Note: the PDK is modified. The flow below ran on ASAP7 with modified .lib files, in which the cells' delays, pin capacitances and power were randomly rescaled. The results are therefore not those of the original ASAP7. The other PDK files (.lef, .gds, wire RC) are unchanged.

File: src/rtl/fetch_unit_pkg.sv
// Shared definitions for the fetch stage: FSM state encoding and branch condition codes.
// Imported by fetch_unit and branch_cond_eval.
package fetch_unit_pkg;

  typedef enum logic [1:0] {
    IDLE  = 2'd0,
    ARMED = 2'd1,
    RUN   = 2'd2,
    DONE  = 2'd3
  } fetch_state_t;

  localparam logic [1:0] kBrAlways = 2'b00;
  localparam logic [1:0] kBrEq     = 2'b01;
  localparam logic [1:0] kBrNe     = 2'b10;
  localparam logic [1:0] kBrNeg    = 2'b11;

endpackage

File: src/rtl/fetch_unit_branch_cond_eval.sv
// Branch condition evaluator: selects the condition named by the instruction's
// condition field from the registered ALU flags.
module branch_cond_eval
  import fetch_unit_pkg::*;
(
  input  logic [1:0] cond_sel_i,
  input  logic       zero_flag_i,
  input  logic       neg_flag_i,
  output logic       cond_o
);

  always_comb begin
    cond_o = 1'b0;
    unique case (cond_sel_i)
      kBrAlways: cond_o = 1'b1;
      kBrEq:     cond_o = zero_flag_i;
      kBrNe:     cond_o = ~zero_flag_i;
      kBrNeg:    cond_o = neg_flag_i;
      default:   cond_o = 1'b0;
    endcase
  end

endmodule

File: src/rtl/fetch_unit.sv
// Program counter / fetch stage with Start/Ack sequencing and branch redirect.
// Define FETCH_INSTR_COUNT_EN to build the saturating retired-instruction counter.
//
//  state | meaning
//  IDLE  | after reset, PC held at 0, waiting for Start
//  ARMED | Start seen, PC held at 0, waiting for Start to drop
//  RUN   | fetching one instruction per cycle
//  DONE  | halt retired, PC frozen, Done high
module fetch_unit
  import fetch_unit_pkg::*;
#(
  parameter int PC_W   = 10,
  parameter int DATA_W = 8
) (
  input  logic              Clk,
  input  logic              Reset,
  input  logic              Start,
  input  logic              ConditionalJump,
  input  logic              BranchAbsOrRel,
  input  logic [1:0]        BranchConditions,
  input  logic [DATA_W-1:0] Target,
  input  logic              ZeroFlag,
  input  logic              NegFlag,
  input  logic              Ack,
  output logic [PC_W-1:0]   ProgCtr,
  output logic              Done,
  output logic [15:0]       InstrCount
);

  fetch_state_t    state_q, state_d;
  logic [PC_W-1:0] pc_q, pc_d;
  logic            done_q, done_d;
  logic            cond;
  logic            taken;
  logic [PC_W-1:0] branch_pc;

  branch_cond_eval u_cond (
    .cond_sel_i  (BranchConditions),
    .zero_flag_i (ZeroFlag),
    .neg_flag_i  (NegFlag),
    .cond_o      (cond)
  );

  assign taken = ConditionalJump & cond;

  // Relative targets add a sign-extended offset and wrap modulo 2^PC_W.
  always_comb begin
    if (BranchAbsOrRel)
      branch_pc = pc_q + {{(PC_W-DATA_W){Target[DATA_W-1]}}, Target};
    else
      branch_pc = {{(PC_W-DATA_W){1'b0}}, Target};
  end

  always_ff @(posedge Clk) begin
    if (Reset) begin
      state_q <= IDLE;
      pc_q    <= '0;
      done_q  <= 1'b0;
    end else begin
      state_q <= state_d;
      pc_q    <= pc_d;
      done_q  <= done_d;
    end
  end

  always_comb begin
    state_d = state_q;
    unique case (state_q)
      IDLE:    if (Start) state_d = ARMED;
      ARMED:   if (!Start) state_d = RUN;
      RUN: begin
        if (Start)    state_d = ARMED;
        else if (Ack) state_d = DONE;
      end
      DONE:    if (Start) state_d = ARMED;
      default: state_d = IDLE;
    endcase
  end

  // Ack decodes as a branch opcode too, so it must be checked ahead of taken.
  always_comb begin
    pc_d   = pc_q;
    done_d = (state_d == DONE);
    unique case (state_q)
      IDLE, ARMED: pc_d = '0;
      RUN: begin
        if (Start)      pc_d = '0;
        else if (Ack)   pc_d = pc_q;
        else if (taken) pc_d = branch_pc;
        else            pc_d = pc_q + 1'b1;
      end
      DONE:    if (Start) pc_d = '0;
      default: pc_d = '0;
    endcase
  end

  assign ProgCtr = pc_q;
  assign Done    = done_q;

`ifdef FETCH_INSTR_COUNT_EN
  logic [15:0] cnt_q, cnt_d;

  always_comb begin
    cnt_d = cnt_q;
    if (state_d == ARMED)
      cnt_d = '0;
    else if (state_q == RUN && cnt_q != 16'hFFFF)
      cnt_d = cnt_q + 16'd1;
  end

  always_ff @(posedge Clk) begin
    if (Reset) cnt_q <= '0;
    else       cnt_q <= cnt_d;
  end

  assign InstrCount = cnt_q;
`else
  assign InstrCount = 16'h0000;
`endif

endmodule
File: config.mk
export PLATFORM = asap7
export DESIGN_NAME = fetch_unit
export DESIGN_NICKNAME = d
export VERILOG_FILES = /design/src/rtl/fetch_unit_pkg.sv /design/src/rtl/fetch_unit_branch_cond_eval.sv /design/src/rtl/fetch_unit.sv
export SDC_FILE = /design/constraint.sdc
export NUM_CORES = 1
export LEC_CHECK = 0
export ABC_CLOCK_PERIOD_IN_PS = 780
export BUFFER_PORTS_ARGS = -buffer_cell BUFx4_ASAP7_75t_R
export CORE_MARGIN = 1
export CORE_UTILIZATION = 37
export CORNER = TC
export DETAILED_ROUTE_END_ITERATION = 8
export HOLD_SLACK_MARGIN = 3.0
export SYNTH_ARGS = -nofsm -noshare
export SYNTH_HDL_FRONTEND = slang
export SYNTH_HIERARCHICAL = 1
export SYNTH_MINIMUM_KEEP_SIZE = 0
export SYNTH_SLANG_ARGS = --single-unit
export TC_NLDM_LIB_FILES = /design/modified/asap7sc7p5t_AO_RVT_TT_nldm_211120.lib /design/modified/asap7sc7p5t_INVBUF_RVT_TT_nldm_220122.lib /design/modified/asap7sc7p5t_OA_RVT_TT_nldm_211120.lib /design/modified/asap7sc7p5t_SIMPLE_RVT_TT_nldm_211120.lib /design/modified/asap7sc7p5t_SEQ_RVT_TT_nldm_220123.lib
File: constraint.sdc
# times in ps, capacitances in fF
create_clock -name Clk -period 780 [get_ports Clk]
set_clock_uncertainty 5 [all_clocks]
set_input_delay 78 -clock Clk [delete_from_list [all_inputs] [get_ports Clk]]
set_output_delay 78 -clock Clk [all_outputs]
set_load 3 [all_outputs]
File: asap7_excerpts/config.mk
# Some lines of asap7/config.mk
# A value set with ?= is a default, which the design's own settings replace.
export DONT_USE_CELLS          = *x1p*_ASAP7* *xp*_ASAP7*
export DONT_USE_CELLS          += SDF* ICG*
export MIN_ROUTING_LAYER       ?= M2
export MIN_CLK_ROUTING_LAYER   ?= M4
export MAX_ROUTING_LAYER       ?= M7
File: asap7_excerpts/tech.lef
# Some lines of asap7/lef/asap7_tech_1x_201209.lef
LAYER M1
  TYPE ROUTING ;
  DIRECTION VERTICAL ;
  PITCH 0.036 ;
  WIDTH 0.018 ;
END M1
LAYER M2
  TYPE ROUTING ;
  DIRECTION HORIZONTAL ;
  WIDTH 0.018 ;
  PITCH 0.045 0.036 ;
END M2
LAYER M3
  TYPE ROUTING ;
  DIRECTION VERTICAL ;
  PITCH 0.036 ;
  WIDTH 0.018 ;
END M3
LAYER M4
  TYPE ROUTING ;
  DIRECTION HORIZONTAL ;
  PITCH 0.048 ;
  WIDTH 0.024 ;
END M4
LAYER M5
  TYPE ROUTING ;
  DIRECTION VERTICAL ;
  PITCH 0.048 ;
  WIDTH 0.024 ;
END M5
LAYER M6
  TYPE ROUTING ;
  DIRECTION HORIZONTAL ;
  PITCH 0.064 ;
  WIDTH 0.032 ;
END M6
LAYER M7
  TYPE ROUTING ;
  DIRECTION VERTICAL ;
  PITCH 0.064 ;
  WIDTH 0.032 ;
  TYPE ROUTING ;
  DIRECTION VERTICAL ;
END M7
# Some lines of asap7/lef/asap7sc7p5t_28_R_1x_220121a.lef
SITE asap7sc7p5t
  CLASS CORE ;
  SIZE 0.054 BY 0.270 ;
END asap7sc7p5t
File: asap7_excerpts/setRC.tcl
# Some lines of asap7/setRC.tcl
# Resistance in kohm and capacitance in fF, per um of wire. Final timing uses extracted values instead.
set_layer_rc -layer M2 -resistance 4.62311E-02 -capacitance 1.84542E-01
set_layer_rc -layer M3 -resistance 3.63251E-02 -capacitance 1.53955E-01
set_layer_rc -layer M4 -resistance 2.03083E-02 -capacitance 1.89434E-01
set_layer_rc -layer M5 -resistance 1.93005E-02 -capacitance 1.71593E-01
set_layer_rc -layer M6 -resistance 1.18619E-02 -capacitance 1.76146E-01
set_layer_rc -layer M7 -resistance 1.25311E-02 -capacitance 1.47030E-01
set_wire_rc -signal -resistance 3.23151E-02 -capacitance 1.73323E-01
set_wire_rc -clock -resistance 5.13971E-02 -capacitance 1.44549E-01
File: asap7_excerpts/modified/cells.lib
/* modified .lib: these are not the original PDK's values */
/* An excerpt, not the whole library; the values are the modified ones that the flow read. It holds,
   for a selection of cell families, the type with the most instances after synthesis of run 1. Some
   cells of the worst setup path after layout of run 1 are included. Some of that path's arcs have
   their delay table, with only the index points near the path's slews and loads. Of an arc's
   conditions, only those that set its delay on the path are kept. The other tables are samples, cut
   to their first index points. All files have the units and conditions of the first. Everything
   else is left out. */
/* /design/modified/asap7sc7p5t_AO_RVT_TT_nldm_211120.lib (modified) */
library (asap7sc7p5t_AO_RVT_TT_nldm_211120) {
  delay_model : table_lookup;
  capacitive_load_unit (1,ff);
  leakage_power_unit : "1pW";
  time_unit : "1ps";
  voltage_unit : "1V";
  nom_voltage : 0.7;
  lu_table_template (delay_template_7x7_x1) {
    variable_1 : input_net_transition;
    variable_2 : total_output_net_capacitance;
  }
  power_lut_template (power_template_7x7_x1) {
    variable_1 : input_transition_time;
    variable_2 : total_output_net_capacitance;
  }
  cell (AO21x1_ASAP7_75t_R) {
    area : 0.08748;
    leakage_power () {
      value : 132.253;
    }
    pin (Y) {
      direction : output;
      function : "(A1 * A2) + (B)";
      internal_power () {
        related_pin : "B";
        when : "(!A1 * !A2)";
        rise_power (power_template_7x7_x1) {
          index_1 ("5, 10");
          index_2 ("0.72, 1.44, 2.88");
          values ( \
            "0.159694, 0.166099, 0.171343", \
            "0.153121, 0.159164, 0.164601" \
          );
        }
      }
    }
    pin (A1) {
      direction : input;
      capacitance : 0.639429;
      rise_capacitance : 0.639429;
      fall_capacitance : 0.629601;
    }
    pin (A2) {
      direction : input;
      capacitance : 0.655523;
      rise_capacitance : 0.655523;
      fall_capacitance : 0.655051;
    }
    pin (B) {
      direction : input;
      capacitance : 0.656348;
      rise_capacitance : 0.649186;
      fall_capacitance : 0.656348;
    }
  }
  cell (AO221x1_ASAP7_75t_R) {
    area : 0.1458;
    pin (Y) {
      direction : output;
      function : "(A1 * A2) + (B1 * B2) + (C)";
      timing () {
        related_pin : "B1";
        timing_sense : positive_unate;
        timing_type : combinational;
        when : "(A1 * !A2 * B2 * !C)";
        cell_rise (delay_template_7x7_x1) {
          index_1 ("10, 20");
          index_2 ("0.72, 1.44");
          values ( \
            "32.8017, 37.8202", \
            "37.0726, 42.0717" \
          );
        }
      }
    }
    pin (A1) {
      direction : input;
      capacitance : 0.542696;
      rise_capacitance : 0.534659;
      fall_capacitance : 0.542696;
    }
    pin (A2) {
      direction : input;
      capacitance : 0.503247;
      rise_capacitance : 0.500701;
      fall_capacitance : 0.503247;
    }
    pin (B1) {
      direction : input;
      capacitance : 0.595511;
      rise_capacitance : 0.595292;
      fall_capacitance : 0.595511;
    }
    pin (B2) {
      direction : input;
      capacitance : 0.557697;
      rise_capacitance : 0.557697;
      fall_capacitance : 0.551316;
    }
    pin (C) {
      direction : input;
      capacitance : 0.553907;
      rise_capacitance : 0.54654;
      fall_capacitance : 0.553907;
    }
  }
}
/* /design/modified/asap7sc7p5t_INVBUF_RVT_TT_nldm_220122.lib (modified) */
library (asap7sc7p5t_INVBUF_RVT_TT_nldm_211120) {
  lu_table_template (delay_template_7x7_x1) {
    variable_1 : input_net_transition;
    variable_2 : total_output_net_capacitance;
  }
  power_lut_template (power_template_7x7_x1) {
    variable_1 : input_transition_time;
    variable_2 : total_output_net_capacitance;
  }
  cell (BUFx2_ASAP7_75t_R) {
    area : 0.0729;
    leakage_power () {
      value : 165.075;
    }
    pin (Y) {
      direction : output;
      function : "A";
      timing () {
        related_pin : "A";
        timing_sense : positive_unate;
        timing_type : combinational;
        cell_rise (delay_template_7x7_x1) {
          index_1 ("5, 10, 20");
          index_2 ("1.44, 2.88");
          values ( \
            "19.1958, 22.9541", \
            "21.2108, 24.8901", \
            "24.8726, 28.5768" \
          );
        }
      }
      internal_power () {
        related_pin : "A";
        rise_power (power_template_7x7_x1) {
          index_1 ("5, 10, 20");
          index_2 ("1.44, 2.88, 5.76");
          values ( \
            "0.194648, 0.203956, 0.212362", \
            "0.190566, 0.199101, 0.20862", \
            "0.182068, 0.187517, 0.193629" \
          );
        }
      }
    }
    pin (A) {
      direction : input;
      capacitance : 0.769362;
      rise_capacitance : 0.769362;
      fall_capacitance : 0.769291;
    }
  }
  cell (INVx1_ASAP7_75t_R) {
    area : 0.04374;
    leakage_power () {
      value : 62.9253;
    }
    pin (Y) {
      direction : output;
      function : "!A";
      timing () {
        related_pin : "A";
        timing_sense : negative_unate;
        timing_type : combinational;
        cell_fall (delay_template_7x7_x1) {
          index_1 ("80, 160, 320");
          index_2 ("0.72, 1.44, 2.88, 5.76");
          values ( \
            "29.3342, 40.0833, 56.1023, 79.6708", \
            "38.0563, 52.7937, 74.9777, 107.701", \
            "48.3465, 68.4431, 99.0088, 144.205" \
          );
        }
      }
    }
    pin (A) {
      direction : input;
      capacitance : 0.849301;
      rise_capacitance : 0.849301;
      fall_capacitance : 0.848916;
    }
  }
}
/* /design/modified/asap7sc7p5t_OA_RVT_TT_nldm_211120.lib (modified) */
library (asap7sc7p5t_OA_RVT_TT_nldm_211120) {
  lu_table_template (delay_template_7x7_x1) {
    variable_1 : input_net_transition;
    variable_2 : total_output_net_capacitance;
  }
  cell (OA21x2_ASAP7_75t_R) {
    area : 0.10206;
    leakage_power () {
      value : 375.204;
    }
    pin (Y) {
      direction : output;
      function : "(A1 * B) + (A2 * B)";
    }
    pin (A1) {
      direction : input;
      capacitance : 0.587965;
      rise_capacitance : 0.579974;
      fall_capacitance : 0.587965;
    }
    pin (A2) {
      direction : input;
      capacitance : 0.619984;
      rise_capacitance : 0.618959;
      fall_capacitance : 0.619984;
    }
    pin (B) {
      direction : input;
      capacitance : 0.607013;
      rise_capacitance : 0.607013;
      fall_capacitance : 0.599018;
    }
  }
  cell (OAI21x1_ASAP7_75t_R) {
    area : 0.11664;
    pin (Y) {
      direction : output;
      function : "(!A1 * !A2) + (!B)";
      timing () {
        related_pin : "A1";
        timing_sense : negative_unate;
        timing_type : combinational;
        cell_rise (delay_template_7x7_x1) {
          index_1 ("20, 40");
          index_2 ("2.88, 5.76, 11.52");
          values ( \
            "43.4338, 63.8147, 104.518", \
            "55.4344, 76.3156, 116.652" \
          );
        }
      }
    }
    pin (A1) {
      direction : input;
      capacitance : 1.17914;
      rise_capacitance : 1.17914;
      fall_capacitance : 1.16287;
    }
    pin (A2) {
      direction : input;
      capacitance : 1.00965;
      rise_capacitance : 1.00965;
      fall_capacitance : 1.00957;
    }
    pin (B) {
      direction : input;
      capacitance : 1.32573;
      rise_capacitance : 1.32346;
      fall_capacitance : 1.32573;
    }
  }
}
/* /design/modified/asap7sc7p5t_SIMPLE_RVT_TT_nldm_211120.lib (modified) */
library (asap7sc7p5t_SIMPLE_RVT_TT_nldm_211120) {
  lu_table_template (delay_template_7x7_x1) {
    variable_1 : input_net_transition;
    variable_2 : total_output_net_capacitance;
  }
  cell (AND2x2_ASAP7_75t_R) {
    area : 0.08748;
    pin (Y) {
      direction : output;
      function : "(A * B)";
      timing () {
        related_pin : "A";
        timing_sense : positive_unate;
        timing_type : combinational;
        cell_fall (delay_template_7x7_x1) {
          index_1 ("80, 160, 320");
          index_2 ("1.44, 2.88");
          values ( \
            "43.69, 47.2652", \
            "58.2655, 62.2226", \
            "78.369, 82.8975" \
          );
        }
      }
    }
    pin (A) {
      direction : input;
      capacitance : 0.695989;
      rise_capacitance : 0.695989;
      fall_capacitance : 0.676948;
    }
    pin (B) {
      direction : input;
      capacitance : 0.757904;
      rise_capacitance : 0.757476;
      fall_capacitance : 0.757904;
    }
  }
  cell (AND3x1_ASAP7_75t_R) {
    area : 0.08748;
    leakage_power () {
      value : 196.482;
    }
    pin (Y) {
      direction : output;
      function : "(A * B * C)";
    }
    pin (A) {
      direction : input;
      capacitance : 0.849247;
      rise_capacitance : 0.848307;
      fall_capacitance : 0.849247;
    }
    pin (B) {
      direction : input;
      capacitance : 0.796342;
      rise_capacitance : 0.796342;
      fall_capacitance : 0.779185;
    }
    pin (C) {
      direction : input;
      capacitance : 0.795298;
      rise_capacitance : 0.795298;
      fall_capacitance : 0.776559;
    }
  }
  cell (FAx1_ASAP7_75t_R) {
    area : 0.20412;
    pin (CON) {
      direction : output;
      function : "(!A * !B) + (!A * !CI) + (!B * !CI)";
      timing () {
        related_pin : "CI";
        timing_sense : negative_unate;
        timing_type : combinational;
        when : "(!A * B)";
        cell_rise (delay_template_7x7_x1) {
          index_1 ("10, 20, 40");
          index_2 ("1.44, 2.88, 5.76");
          values ( \
            "31.0531, 44.7697, 72.1724", \
            "34.7794, 48.4772, 75.8316", \
            "42.7007, 56.405, 83.5866" \
          );
        }
      }
    }
    pin (SN) {
      direction : output;
      function : "(A * B * !CI) + (A * !B * CI) + (!A * B * CI) + (!A * !B * !CI)";
    }
    pin (A) {
      direction : input;
      capacitance : 2.13754;
      rise_capacitance : 2.13325;
      fall_capacitance : 2.13754;
    }
    pin (B) {
      direction : input;
      capacitance : 2.33615;
      rise_capacitance : 2.33516;
      fall_capacitance : 2.33615;
    }
    pin (CI) {
      direction : input;
      capacitance : 1.74852;
      rise_capacitance : 1.74599;
      fall_capacitance : 1.74852;
    }
  }
  cell (MAJx2_ASAP7_75t_R) {
    area : 0.13122;
    leakage_power () {
      value : 292.995;
    }
    pin (Y) {
      direction : output;
      function : "(A * B) + (A * C) + (B * C)";
    }
    pin (A) {
      direction : input;
      capacitance : 0.699213;
      rise_capacitance : 0.698787;
      fall_capacitance : 0.699213;
    }
    pin (B) {
      direction : input;
      capacitance : 1.31942;
      rise_capacitance : 1.30896;
      fall_capacitance : 1.31942;
    }
    pin (C) {
      direction : input;
      capacitance : 1.12204;
      rise_capacitance : 1.12204;
      fall_capacitance : 1.12107;
    }
  }
  cell (NAND2x1_ASAP7_75t_R) {
    area : 0.08748;
    leakage_power () {
      value : 160.574;
    }
    pin (Y) {
      direction : output;
      function : "(!A) + (!B)";
      timing () {
        related_pin : "A";
        timing_sense : negative_unate;
        timing_type : combinational;
        cell_rise (delay_template_7x7_x1) {
          index_1 ("5, 10, 20");
          index_2 ("0.72, 1.44, 2.88");
          values ( \
            "15.0468, 19.3449, 27.7281", \
            "17.5341, 21.9733, 30.3285", \
            "22.8385, 27.194, 35.6527" \
          );
        }
      }
    }
    pin (A) {
      direction : input;
      capacitance : 1.03969;
      rise_capacitance : 1.03969;
      fall_capacitance : 1.00167;
    }
    pin (B) {
      direction : input;
      capacitance : 1.03985;
      rise_capacitance : 1.03829;
      fall_capacitance : 1.03985;
    }
  }
  cell (NOR2x1_ASAP7_75t_R) {
    area : 0.08748;
    leakage_power () {
      value : 108.323;
    }
    pin (Y) {
      direction : output;
      function : "(!A * !B)";
      timing () {
        related_pin : "A";
        timing_sense : negative_unate;
        timing_type : combinational;
        cell_rise (delay_template_7x7_x1) {
          index_1 ("5, 10, 20");
          index_2 ("0.72, 1.44");
          values ( \
            "11.4902, 14.9637", \
            "13.3517, 16.8526", \
            "16.3073, 20.2029" \
          );
        }
      }
    }
    pin (A) {
      direction : input;
      capacitance : 1.14155;
      rise_capacitance : 1.09867;
      fall_capacitance : 1.14155;
    }
    pin (B) {
      direction : input;
      capacitance : 1.15959;
      rise_capacitance : 1.15959;
      fall_capacitance : 1.15677;
    }
  }
  cell (OR2x2_ASAP7_75t_R) {
    area : 0.08748;
    leakage_power () {
      value : 204.253;
    }
    pin (Y) {
      direction : output;
      function : "(A) + (B)";
      timing () {
        related_pin : "B";
        timing_sense : positive_unate;
        timing_type : combinational;
        cell_rise (delay_template_7x7_x1) {
          index_1 ("20, 40, 80");
          index_2 ("1.44, 2.88");
          values ( \
            "34.6278, 39.7098", \
            "43.0454, 48.236", \
            "54.5667, 59.9559" \
          );
        }
      }
    }
    pin (A) {
      direction : input;
      capacitance : 0.567523;
      rise_capacitance : 0.554913;
      fall_capacitance : 0.567523;
    }
    pin (B) {
      direction : input;
      capacitance : 0.583256;
      rise_capacitance : 0.583256;
      fall_capacitance : 0.581906;
    }
  }
  cell (TIELOx1_ASAP7_75t_R) {
    area : 0.04374;
    leakage_power () {
      value : 3.70852;
    }
    pin (L) {
      direction : output;
      function : "0";
    }
  }
  cell (XNOR2x2_ASAP7_75t_R) {
    area : 0.16038;
    leakage_power () {
      value : 274.383;
    }
    pin (Y) {
      direction : output;
      function : "(A * B) + (!A * !B)";
      timing () {
        related_pin : "A";
        timing_sense : positive_unate;
        timing_type : combinational;
        when : "B";
        cell_rise (delay_template_7x7_x1) {
          index_1 ("5, 10, 20");
          index_2 ("1.44, 2.88, 5.76");
          values ( \
            "35.7506, 41.784, 52.1453", \
            "37.6355, 43.6682, 54.0315", \
            "41.3058, 47.3184, 57.6432" \
          );
        }
      }
    }
    pin (A) {
      direction : input;
      capacitance : 1.23527;
      rise_capacitance : 1.22986;
      fall_capacitance : 1.23527;
    }
    pin (B) {
      direction : input;
      capacitance : 1.19424;
      rise_capacitance : 1.19424;
      fall_capacitance : 1.06143;
    }
  }
}
/* /design/modified/asap7sc7p5t_SEQ_RVT_TT_nldm_220123.lib (modified) */
library (asap7sc7p5t_SEQ_RVT_TT_nldm_220123) {
  lu_table_template (delay_template_7x7) {
    variable_1 : input_net_transition;
    variable_2 : total_output_net_capacitance;
  }
  power_lut_template (passive_power_template_7x1) {
    variable_1 : input_transition_time;
  }
  cell (DFFHQNx1_ASAP7_75t_R) {
    area : 0.2916;
    leakage_power () {
      value : 342.308;
    }
    pin (QN) {
      direction : output;
      function : "IQN";
      timing () {
        related_pin : "CLK";
        timing_sense : non_unate;
        timing_type : rising_edge;
        cell_rise (delay_template_7x7) {
          index_1 ("20, 40");
          index_2 ("2.88, 5.76");
          values ( \
            "118.376, 142.728", \
            "128.274, 152.618" \
          );
        }
      }
    }
    pin (CLK) {
      direction : input;
      capacitance : 0.655136;
      rise_capacitance : 0.654764;
      fall_capacitance : 0.655136;
      internal_power () {
        when : "(!D * !QN)";
        fall_power (passive_power_template_7x1) {
          index_1 ("5, 10, 20");
          values ( \
            "0.763203, 0.758639, 0.750793" \
          );
        }
      }
    }
    pin (D) {
      direction : input;
      capacitance : 0.771174;
      rise_capacitance : 0.771174;
      fall_capacitance : 0.766874;
    }
    ff (IQN,IQNN) {
      clocked_on : "CLK";
      next_state : "!D";
    }
  }
}
(results with the modified .lib)
The excerpt's cells in the synthesized netlist of run 1
{ "synth_cells_by_type": {"columns": ["cell_type", "n", "total_area_um2"], "rows": [
  ["INVx1", 23, 1.006],
  ["BUFx2", 19, 1.385],
  ["AO21x1", 16, 1.400],
  ["DFFHQNx1", 13, 3.791],
  ["AND3x1", 13, 1.137],
  ["NAND2x1", 11, 0.962],
  ["OA21x2", 10, 1.021],
  ["XNOR2x2", 7, 1.123],
  ["AND2x2", 6, 0.525],
  ["OR2x2", 6, 0.525],
  ["OAI21x1", 5, 0.583],
  ["NOR2x1", 5, 0.437],
  ["AO221x1", 3, 0.437],
  ["MAJx2", 2, 0.262],
  ["FAx1", 1, 0.204],
  ["TIELOx1", 1, 0.044],
  ["types not in the excerpt (19)", 46, 5.642],
  ["total", 187, 20.485]
]} }

Worst setup path after layout of run 1, arc by arc
Extracted parasitics: loads include the wires, and delays are computed at the effective capacitance, not at the whole load.
{ "layout_path_start": {"path_kind": "register to register", "launch_clock_arrival_ps": 52.5} }
{ "layout_arcs": {"columns": ["cell_type", "pins", "edge_in_out", "input_wire_delay_ps", "input_transition_ps", "load_fF", "arc_delay_ps", "out_arrival_ps"], "rows": [
  ["DFFHQNx1", "CLK -> QN", "rise -> rise", 0.0, 33.7, 3.89, 133.5, 186.0],
  ["INVx1", "A -> Y", "rise -> fall", 0.3, 85.2, 5.37, 77.9, 264.3],
  ["AND2x2", "A -> Y", "fall -> fall", 0.5, 94.3, 1.85, 47.3, 312.0],
  ["FAx1", "CI -> CON", "fall -> rise", 0.1, 14.9, 2.23, 40.3, 352.5],
  ["INVx1", "A -> Y", "rise -> fall", 0.1, 86.7, 1.40, 40.5, 393.0],
  ["MAJx2", "B -> Y", "fall -> fall", 0.1, 46.7, 1.22, 48.4, 441.5],
  ["MAJx2", "C -> Y", "fall -> fall", 0.1, 16.5, 4.01, 43.6, 485.2],
  ["OAI21x1", "A1 -> Y", "fall -> rise", 0.4, 28.8, 3.89, 55.8, 541.3],
  ["OR2x2", "B -> Y", "rise -> rise", 0.3, 79.6, 0.62, 51.4, 593.0],
  ["AO33x2", "A1 -> Y", "rise -> rise", 0.0, 15.3, 0.74, 41.2, 634.3],
  ["AO221x1", "B1 -> Y", "rise -> rise", 0.1, 17.8, 0.85, 37.0, 671.3]
]} }
{ "layout_capture": {"t_arrival_ps": 671.4, "required_ps": 806.1, "slack_ps": 134.8} }

(results with the modified .lib)
==> summary.md, run 1 <==
| Metric | Value |
|---|---|
| Outcome | `completed` |
| Worst path cell trace | `INVx1, AND2x2, FAx1, INVx1, MAJx2, MAJx2, OAI21x1, OR2x2, AO33x2, AO221x1` |
| Syn Inst Count | `about 190` |
| FP Rows | `27` |
| DP Worst Slack | `143 ps` |
| WHS Path Cells | `2` |
| Final Hold Fails | `0` |
| Final wirelength | `~430 um` |
| WHS | `between 20 and 25 ps` |
| # DRC | `0` |
| Placer congestion estimate | `0.496` |
| Core area | `53.9 um^2` |
| Clock Sinks | `13` |
| Fin nets | `234` |
| Slew Limit Fails | `0` |
| Largest net degree at the start of global routing | `13` |
| Clock Pin Slew Worst Setup and Hold Paths | `34 ps` |
| Critical Path Max Stage Delay | `between 100 and 150 ps` |
| Fin worst setup slack | `135 ps` |
| Hold Buf Count CTS | `0` |
| Fin crit share | `0.827` |
| CP Data Required Time | `806 ps` |
| Vias | `roughly 1700` |
| Pleak | `approximately 33 nW` |
| Startpoint Class | `flop` |
| Relative slew slack | `0.628` |
| Global-route wire length before repair | `692 um` |
| Syn Area/Cell | `between 0.1 and 0.15 um^2` |
| Setup violators final | `0` |
| Ports | `45` |
| Final HPWL DP | `334 um` |
| Fillers | `316` |
| CTS H-tree depth | `1` |
| GRT Util Overall | `0.0598` |
| Share of layout cells above drive strength 1 | `0.364` |
| Maximum Capacitance Violations | `0` |
| Area contributors post-synth | `DFFHQNx1 (19%), AO21x1 (6.8%), BUFx2 (6.8%)` |
| Worst setup EP type | `flop` |
| Total CTS buffers | `3` |
| Tightest Pin Transition | `119 ps` |
| Fin util | `0.452` |
| Layout area overhead | `19.1%` |
| Setup Buffers After CTS | `0` |
| RSZ-0062 raised after global routing | `false` |
| Initial Utilization | `0.380` |
| Worst Reg2Reg Path Length in Cells | `10` |
| Vias per cell | `6.26` |
| Drt pass-1 iters | `4` |
| Resized cells post-CTS | `0` |
| DR iter-0 viols | `68` |
| Kind of critical path | `flop to flop` |
| Die ar. | `just under 90 um^2` |
| Register area | `between 3 and 4 um^2` |
| Yosys top cell area share | `0.185` |
| Worst path slowest cell | `DFFHQNx1` |
| Antenna-violating nets left | `0` |
| Setup_tns | `0 ps` |
| Routed len/inst | `between 1.5 and 2 um` |
| Mapped cell area | `between 20 and 25 um^2` |
| Die W | `9.44 um` |
| Yosys cell types | `35` |
| Max Clk Rate | `1550 MHz` |
| Post-synth ARST share | `0` |
| Prevailing post-synth register cell | `DFFHQNx1` |
| Worst reg2reg path endpoint | `ProgCtr[6]$_SDFFE_PP0P_` |
| Clk buf depth | `2` |
| Worst min-delay path startpoint | `Reset` |
| Worst hold path class | `input port to flop` |
| Crit path DAT | `about 670 ps` |
| Clock latency at the later pin of the worst-skew pair | `54 ps` |
| Vias in the first global route | `1590` |
| I/O Buffers | `28` |
| Worst IR drop on VDD | `0.539 mV` |
| TritonCTS clock tree | `done` |
| Clock root buffer master | `BUFx2` |
| GRT overflow | `0` |
| Area of the multi-input gates | `~14 um^2` |
| Sequential share of the synthesized area | `0.185` |
| Die H | `9.44 um` |
| Hold path endpoint | `state_q[0]$_SDFF_PP0_` |
| P per Cell Area | `2230 nW/um^2` |
| Crit-path max FO | `7` |
| R2r setup slk | `135 ps` |
| RR Startpoint | `ProgCtr[0]$_SDFFE_PP0P_` |
| Seq cells post-synth | `13` |
| # diodes | `0` |
| Tmin final | `645 ps` |
| Top cell type by total area after synthesis | `DFFHQNx1` |
| Synth Warn # | `33` |
## cell families (layout without fill, tap and decap cells)
group,after synthesis,after routing,synth area share
compound gates,59,59,0.320
simple gates,53,53,0.238
buf+inv,45,57,0.128
xor+xnor,13,13,0.103
flops,13,13,0.185
fa+ha+maj,3,3,0.0228
other cells,1,16,0.00214
## through the flow
step,area (um^2),total power [W],std cells
detailed placement,24.1,0.0000409,264
global placement,24.1,0.0000410,264
CTS,24.4,0.0000546,268
floorplan,21.1,0.0000385,202
global route,24.4,0.0000556,268
finish,24.4,0.0000545,268
## metal layers
metal	GRT usage	up-vias	wire [um]
M1	-	669	-
M2	0.140	880	171
M3	0.107	103	184
M4	0.0264	27	49
M5	0.0203	0	19
M6	0	0	0
M7	0	-	0
## synth_stat cells, types with 3 or more instances
cell,n
DFFHQNx1,13
OA211x2,3
OA21x2,10
NAND2x1,11
AND3x1,13
AO22x1,7
AO221x1,3
AND2x2,6
AO32x1,5
AOI21x1,5
XNOR2x2,7
OAI21x1,5
XOR2x2,4
NOR2x1,5
INVx1,23
OR4x1,3
OR2x2,6
AO21x1,16
OR3x1,4
BUFx2,19
## state kept, by name, indices dropped and copies added, names as in the netlist
register  cells
ProgCtr      10
Done          1
state_q       2
## power breakdown
group	leakage (nW)	switching, W	internal, W	total [W]
Sequential	4.25	0.000000214	0.0000263	0.0000265
Combinational	28.3	0.00000694	0.00000634	0.0000133
Clock	0.330	0.00000883	0.00000584	0.0000147
## layout by cell type, fill, tap and decap left out, drive strengths merged, types with 6 or more instances in the layout
master / Yosys / routed
AND2: 6 / 6
AND3: 13 / 13
AO21: 18 / 18
AO22: 7 / 7
BUF: 20 / 32
DFFHQN: 13 / 13
INV: 25 / 25
NAND2: 11 / 11
OA21: 10 / 10
OR2: 7 / 7
TIELO: 1 / 16
XNOR2: 9 / 9
## worst max-delay path: cells and delay by family, from the launching register on
kind | cells | cell delay (ps)
AO/OA/AOI/OAI | 3 | 134
flip-flops | 1 | 134
adder cells (fa/ha/maj) | 3 | 132
buffers and inverters | 2 | 118
AND/OR/NAND/NOR | 2 | 99
## worst max path at each step
stage	startpoint	to	slack [ps]	cells past startpoint
after global routing	ProgCtr[0]$_SDFFE_PP0P_	ProgCtr[6]$_SDFFE_PP0P_	111	10
after floorplan	ProgCtr[0]$_SDFFE_PP0P_	ProgCtr[6]$_SDFFE_PP0P_	145	10
after global placement	ProgCtr[0]$_SDFFE_PP0P_	ProgCtr[6]$_SDFFE_PP0P_	146	10
after CTS	ProgCtr[0]$_SDFFE_PP0P_	ProgCtr[6]$_SDFFE_PP0P_	136	10
after detailed placement	ProgCtr[0]$_SDFFE_PP0P_	ProgCtr[6]$_SDFFE_PP0P_	143	10
final	ProgCtr[0]$_SDFFE_PP0P_	ProgCtr[6]$_SDFFE_PP0P_	135	10
## cell type report
| cell class | count | area share |
|---|---|---|
| Multi-Input combinational cell | 128 | 0.575 |
| Sequential cell | 13 | 0.155 |
| Timing Repair Buffer | 28 | 0.117 |
| Tap cell | 54 | 0.0646 |
| Inverter | 25 | 0.0472 |
| Tie cell | 16 | 0.0287 |
| Clock buffer | 4 | 0.0120 |
(Power assumes the default switching activity.)
==> run 2: changes to the inputs <==
--- a/config.mk
+++ b/config.mk
@@ -5,7 +5,8 @@
 export SDC_FILE = /design/constraint.sdc
 export NUM_CORES = 1
 export LEC_CHECK = 0
-export ABC_CLOCK_PERIOD_IN_PS = 780
+export ABC_AREA = 1
+export ABC_CLOCK_PERIOD_IN_PS = 670
 export BUFFER_PORTS_ARGS = -buffer_cell BUFx4_ASAP7_75t_R
 export CORE_MARGIN = 1
 export CORE_UTILIZATION = 37
==> constraint.sdc (replaced) <==
# times in ps, capacitances in fF
create_clock -name Clk -period 670 [get_ports Clk]
set_clock_uncertainty 5 [all_clocks]
set_input_delay 67 -clock Clk [delete_from_list [all_inputs] [get_ports Clk]]
set_output_delay 67 -clock Clk [all_outputs]
set_load 3 [all_outputs]
(results with the modified .lib)
==> summary.md, run 2 <==
| Metric | Value |
|---|---|
| Outcome | `completed` |
| Resized cells post-CTS | `0 (unchanged)` |
| Final Hold Fails | `0 (unchanged)` |
| Routed len/inst | `1.39 um (-12%)` |
| Final wirelength | `394 um (-7.3%)` |
| P per Cell Area | `2530 nW/um^2 (+13%)` |
| Share of layout cells above drive strength 1 | `0.379 (+0.0144)` |
| Vias | `1583 (-5.7%)` |
| Die ar. | `94.1 um^2 (+5.6%)` |
| Vias per cell | `5.59 (-11%)` |
| I/O Buffers | `28 (unchanged)` |
| Prevailing post-synth register cell | `DFFHQNx1` |
| Relative slew slack | `0.519 (-0.110)` |
| TritonCTS clock tree | `done` |
| Synth Warn # | `33 (unchanged)` |
| Final non-filler cell total | `283 (+5.6%)` |
| Fin nets | `247 (+5.6%)` |
| Worst path slowest cell | `DFFHQNx1` |
| Post-synth top cells | `NOR2x1 (23), INVx1 (20), BUFx2 (17)` |
| Setup Buffers After CTS | `0 (unchanged)` |
| CTS H-tree depth | `1 (unchanged)` |
| GRT Util Overall | `0.0549 (-0.00490)` |
| Most frequent CP cell | `AOI21x1` |
| Syn Area/Cell | `0.111 um^2 (+1.7%)` |
| Clock Sinks | `13 (unchanged)` |
| Global-route wire length before repair | `682 um (-1.4%)` |
| Area contributors post-synth | `DFFHQNx1 (17%), NOR2x1 (9.2%), AOI21x1 (6.9%)` |
| Most frequent cells in the layout | `BUFx4 (28), NOR2x1 (23), INVx1 (20)` |
| Grt M2 use | `0.133 (-0.00746)` |
| Max Clk Rate | `1800 MHz (+16%)` |
| Hold Buf Count CTS | `0 (unchanged)` |
| Slew Limit Fails | `0 (unchanged)` |
| Die W | `9.70 um (+2.8%)` |
| Initial Utilization | `0.379 (-0.00131)` |
| FP Rows | `28 (+3.7%)` |
| Total CTS buffers | `3 (unchanged)` |
| M4 Use GR | `0.0186 (-0.00781)` |
| Final HPWL DP | `345 um (+3.3%)` |
| Tightest Pin Transition | `154 ps (+35.0 ps)` |
| # diodes | `0 (unchanged)` |
| Startpoint Class | `flop` |
| Crit path DAT | `575 ps (-97 ps)` |
| Layout area overhead | `19.1% (about the same)` |
| Tmin final | `555 ps (-90.4 ps)` |
| Critical Path Max Stage Delay | `163 ps (+30 ps)` |
| Antenna-violating nets left | `0 (unchanged)` |
| RSZ-0062 raised after global routing | `false` |
| Ports | `45 (unchanged)` |
| Seq cells post-synth | `13 (unchanged)` |
| Syn Inst Count | `197 (+5.3%)` |
| GRT overflow | `0 (unchanged)` |
| Worst hold path class | `input port to flop` |
| Clock Pin Slew Worst Setup and Hold Paths | `35 ps (about the same)` |
| Vias in the first global route | `1549 (-2.6%)` |
| Post-synth ARST share | `0 (unchanged)` |
| Mapped cell area | `21.9 um^2 (+7.1%)` |
| Yosys top cell area share | `0.173 (-0.0123)` |
| Worst path cell trace | `INVx6, NAND2x2, INVx1, FAx1, OR3x1, AOI21x1, AOI21x1, XOR2x2, AOI21x1, OAI21x1` |
| Max reg flops | `10 (unchanged)` |
| Largest net degree at the start of global routing | `10 (-3)` |
| Fillers | `327 (+3.5%)` |
| Kind of critical path | `flop to flop` |
| Setup_tns | `0 ps (unchanged)` |
| Crit-path max FO | `4 (-3)` |
| Clock latency at the later pin of the worst-skew pair | `53 ps (about the same)` |
| Setup violators final | `0 (unchanged)` |
| Worst IR drop on VDD | `0.602 mV (+12%)` |
| CP Data Required Time | `690 ps (-116 ps)` |
| Clock root buffer master | `BUFx2` |
| Yosys cell types | `35 (unchanged)` |
| Sequential share of the synthesized area | `0.173 (-0.0123)` |
| Total power | `0.0000662 W (+22%)` |
| Die H | `9.70 um (+2.8%)` |
| GR Layer Usage M3 | `0.0956 (-0.0110)` |
| Top cell type by total area after synthesis | `DFFHQNx1` |
| Most common cell in the netlist | `NOR2x1` |
| Core area | `58.0 um^2 (+7.5%)` |
| Worst setup EP type | `flop` |
| Fin crit share | `0.828 (+0.000891)` |
| Maximum Capacitance Violations | `0 (unchanged)` |
| Placer congestion estimate | `0.503 (+1.5%)` |
| Pleak | `35.5 nW (+8.2%)` |
| DR iter-0 viols | `39 (-43%)` |
| Placed Cells | `279 (+5.7%)` |
| Drt pass-1 iters | `3 (-1)` |
| Gr busiest metal | `M2` |
| Clk buf depth | `2 (unchanged)` |
| Commonest non-fill, non-tap cell in the layout | `BUFx4` |
| # DRC | `0 (unchanged)` |
run 2: cell count changes after synthesis, moves of 6 or more:
cell / delta
NOR2x1: +18
OA21x2: -7
AND3x1: -6
AOI21x1: +8
run 2: cell type report:
type                    count  area [um^2]  share of cell area
well taps                  56         1.63              0.0625
flip-flops and latches     13         3.79               0.145
inverters                  32         1.81              0.0692
multi-input cells         134         15.1               0.576
repair buffers             28         2.86               0.109
tie cells                  16        0.700              0.0268
clock buffers               4        0.292              0.0112
run 2: stage by stage:
step	hold slack, ps	worst slack, ps	cell area [um^2]	utilization
floorplan	84.5	137	22.6	-
finish	48.2	115	26.1	0.451
CTS	46.8	111	26.1	0.451
detailed placement	120	127	25.9	0.446
global route	46.2	94.6	26.1	0.451
global placement	120	130	25.9	0.446
run 2: path summary, 6_finish.rpt:
check	to	cells past startpoint	start	slack [ps]
min reg2reg	ProgCtr[3]$_SDFFE_PP0P_	1	ProgCtr[3]$_SDFFE_PP0P_	132
max	ProgCtr[6]$_SDFFE_PP0P_	10	ProgCtr[0]$_SDFFE_PP0P_	115
max reg2reg	ProgCtr[6]$_SDFFE_PP0P_	10	ProgCtr[0]$_SDFFE_PP0P_	115
min	state_q[0]$_SDFF_PP0_	2	Start	48
run 2: cells by family (layout without fill, tap and decap cells):
kind of cell | after synthesis | in the layout | share of synthesized area
simple gates | 76 | 76 | 0.360
buf+inv | 49 | 64 | 0.139
compound gates | 45 | 45 | 0.229
flops | 13 | 13 | 0.173
xor+xnor | 12 | 12 | 0.0884
fa+ha+maj | 1 | 1 | 0.00930
other cells | 1 | 16 | 0.00199
run 2: power by group:
group           total, W  leakage (nW)  internal, W  switching (W)
combinational  0.0000184          30.9   0.00000844     0.00000998
sequential     0.0000307          4.25    0.0000306    0.000000151
clock          0.0000171         0.330   0.00000680      0.0000103
run 2: per-layer routing:
| layer | routed length [um] | vias up | share of wire |
|---|---|---|---|
| M1 | - | 659 | - |
| M2 | 177 | 807 | 0.45 |
| M3 | 167 | 90 | 0.42 |
| M4 | 30 | 27 | 0.076 |
| M5 | 18 | 0 | 0.046 |
| M6 | 0 | 0 | 0 |
| M7 | 0 | - | 0 |
run 2: worst max-delay path, delay by kind of cell (launching register included):
family | cells | cell delay (ps)
adder cells (fa/ha/maj) | 1 | 38
flip-flops | 1 | 163
AND/OR/NAND/NOR | 2 | 83
XOR/XNOR | 1 | 61
buffers and inverters | 2 | 72
AO/OA/AOI/OAI | 4 | 103
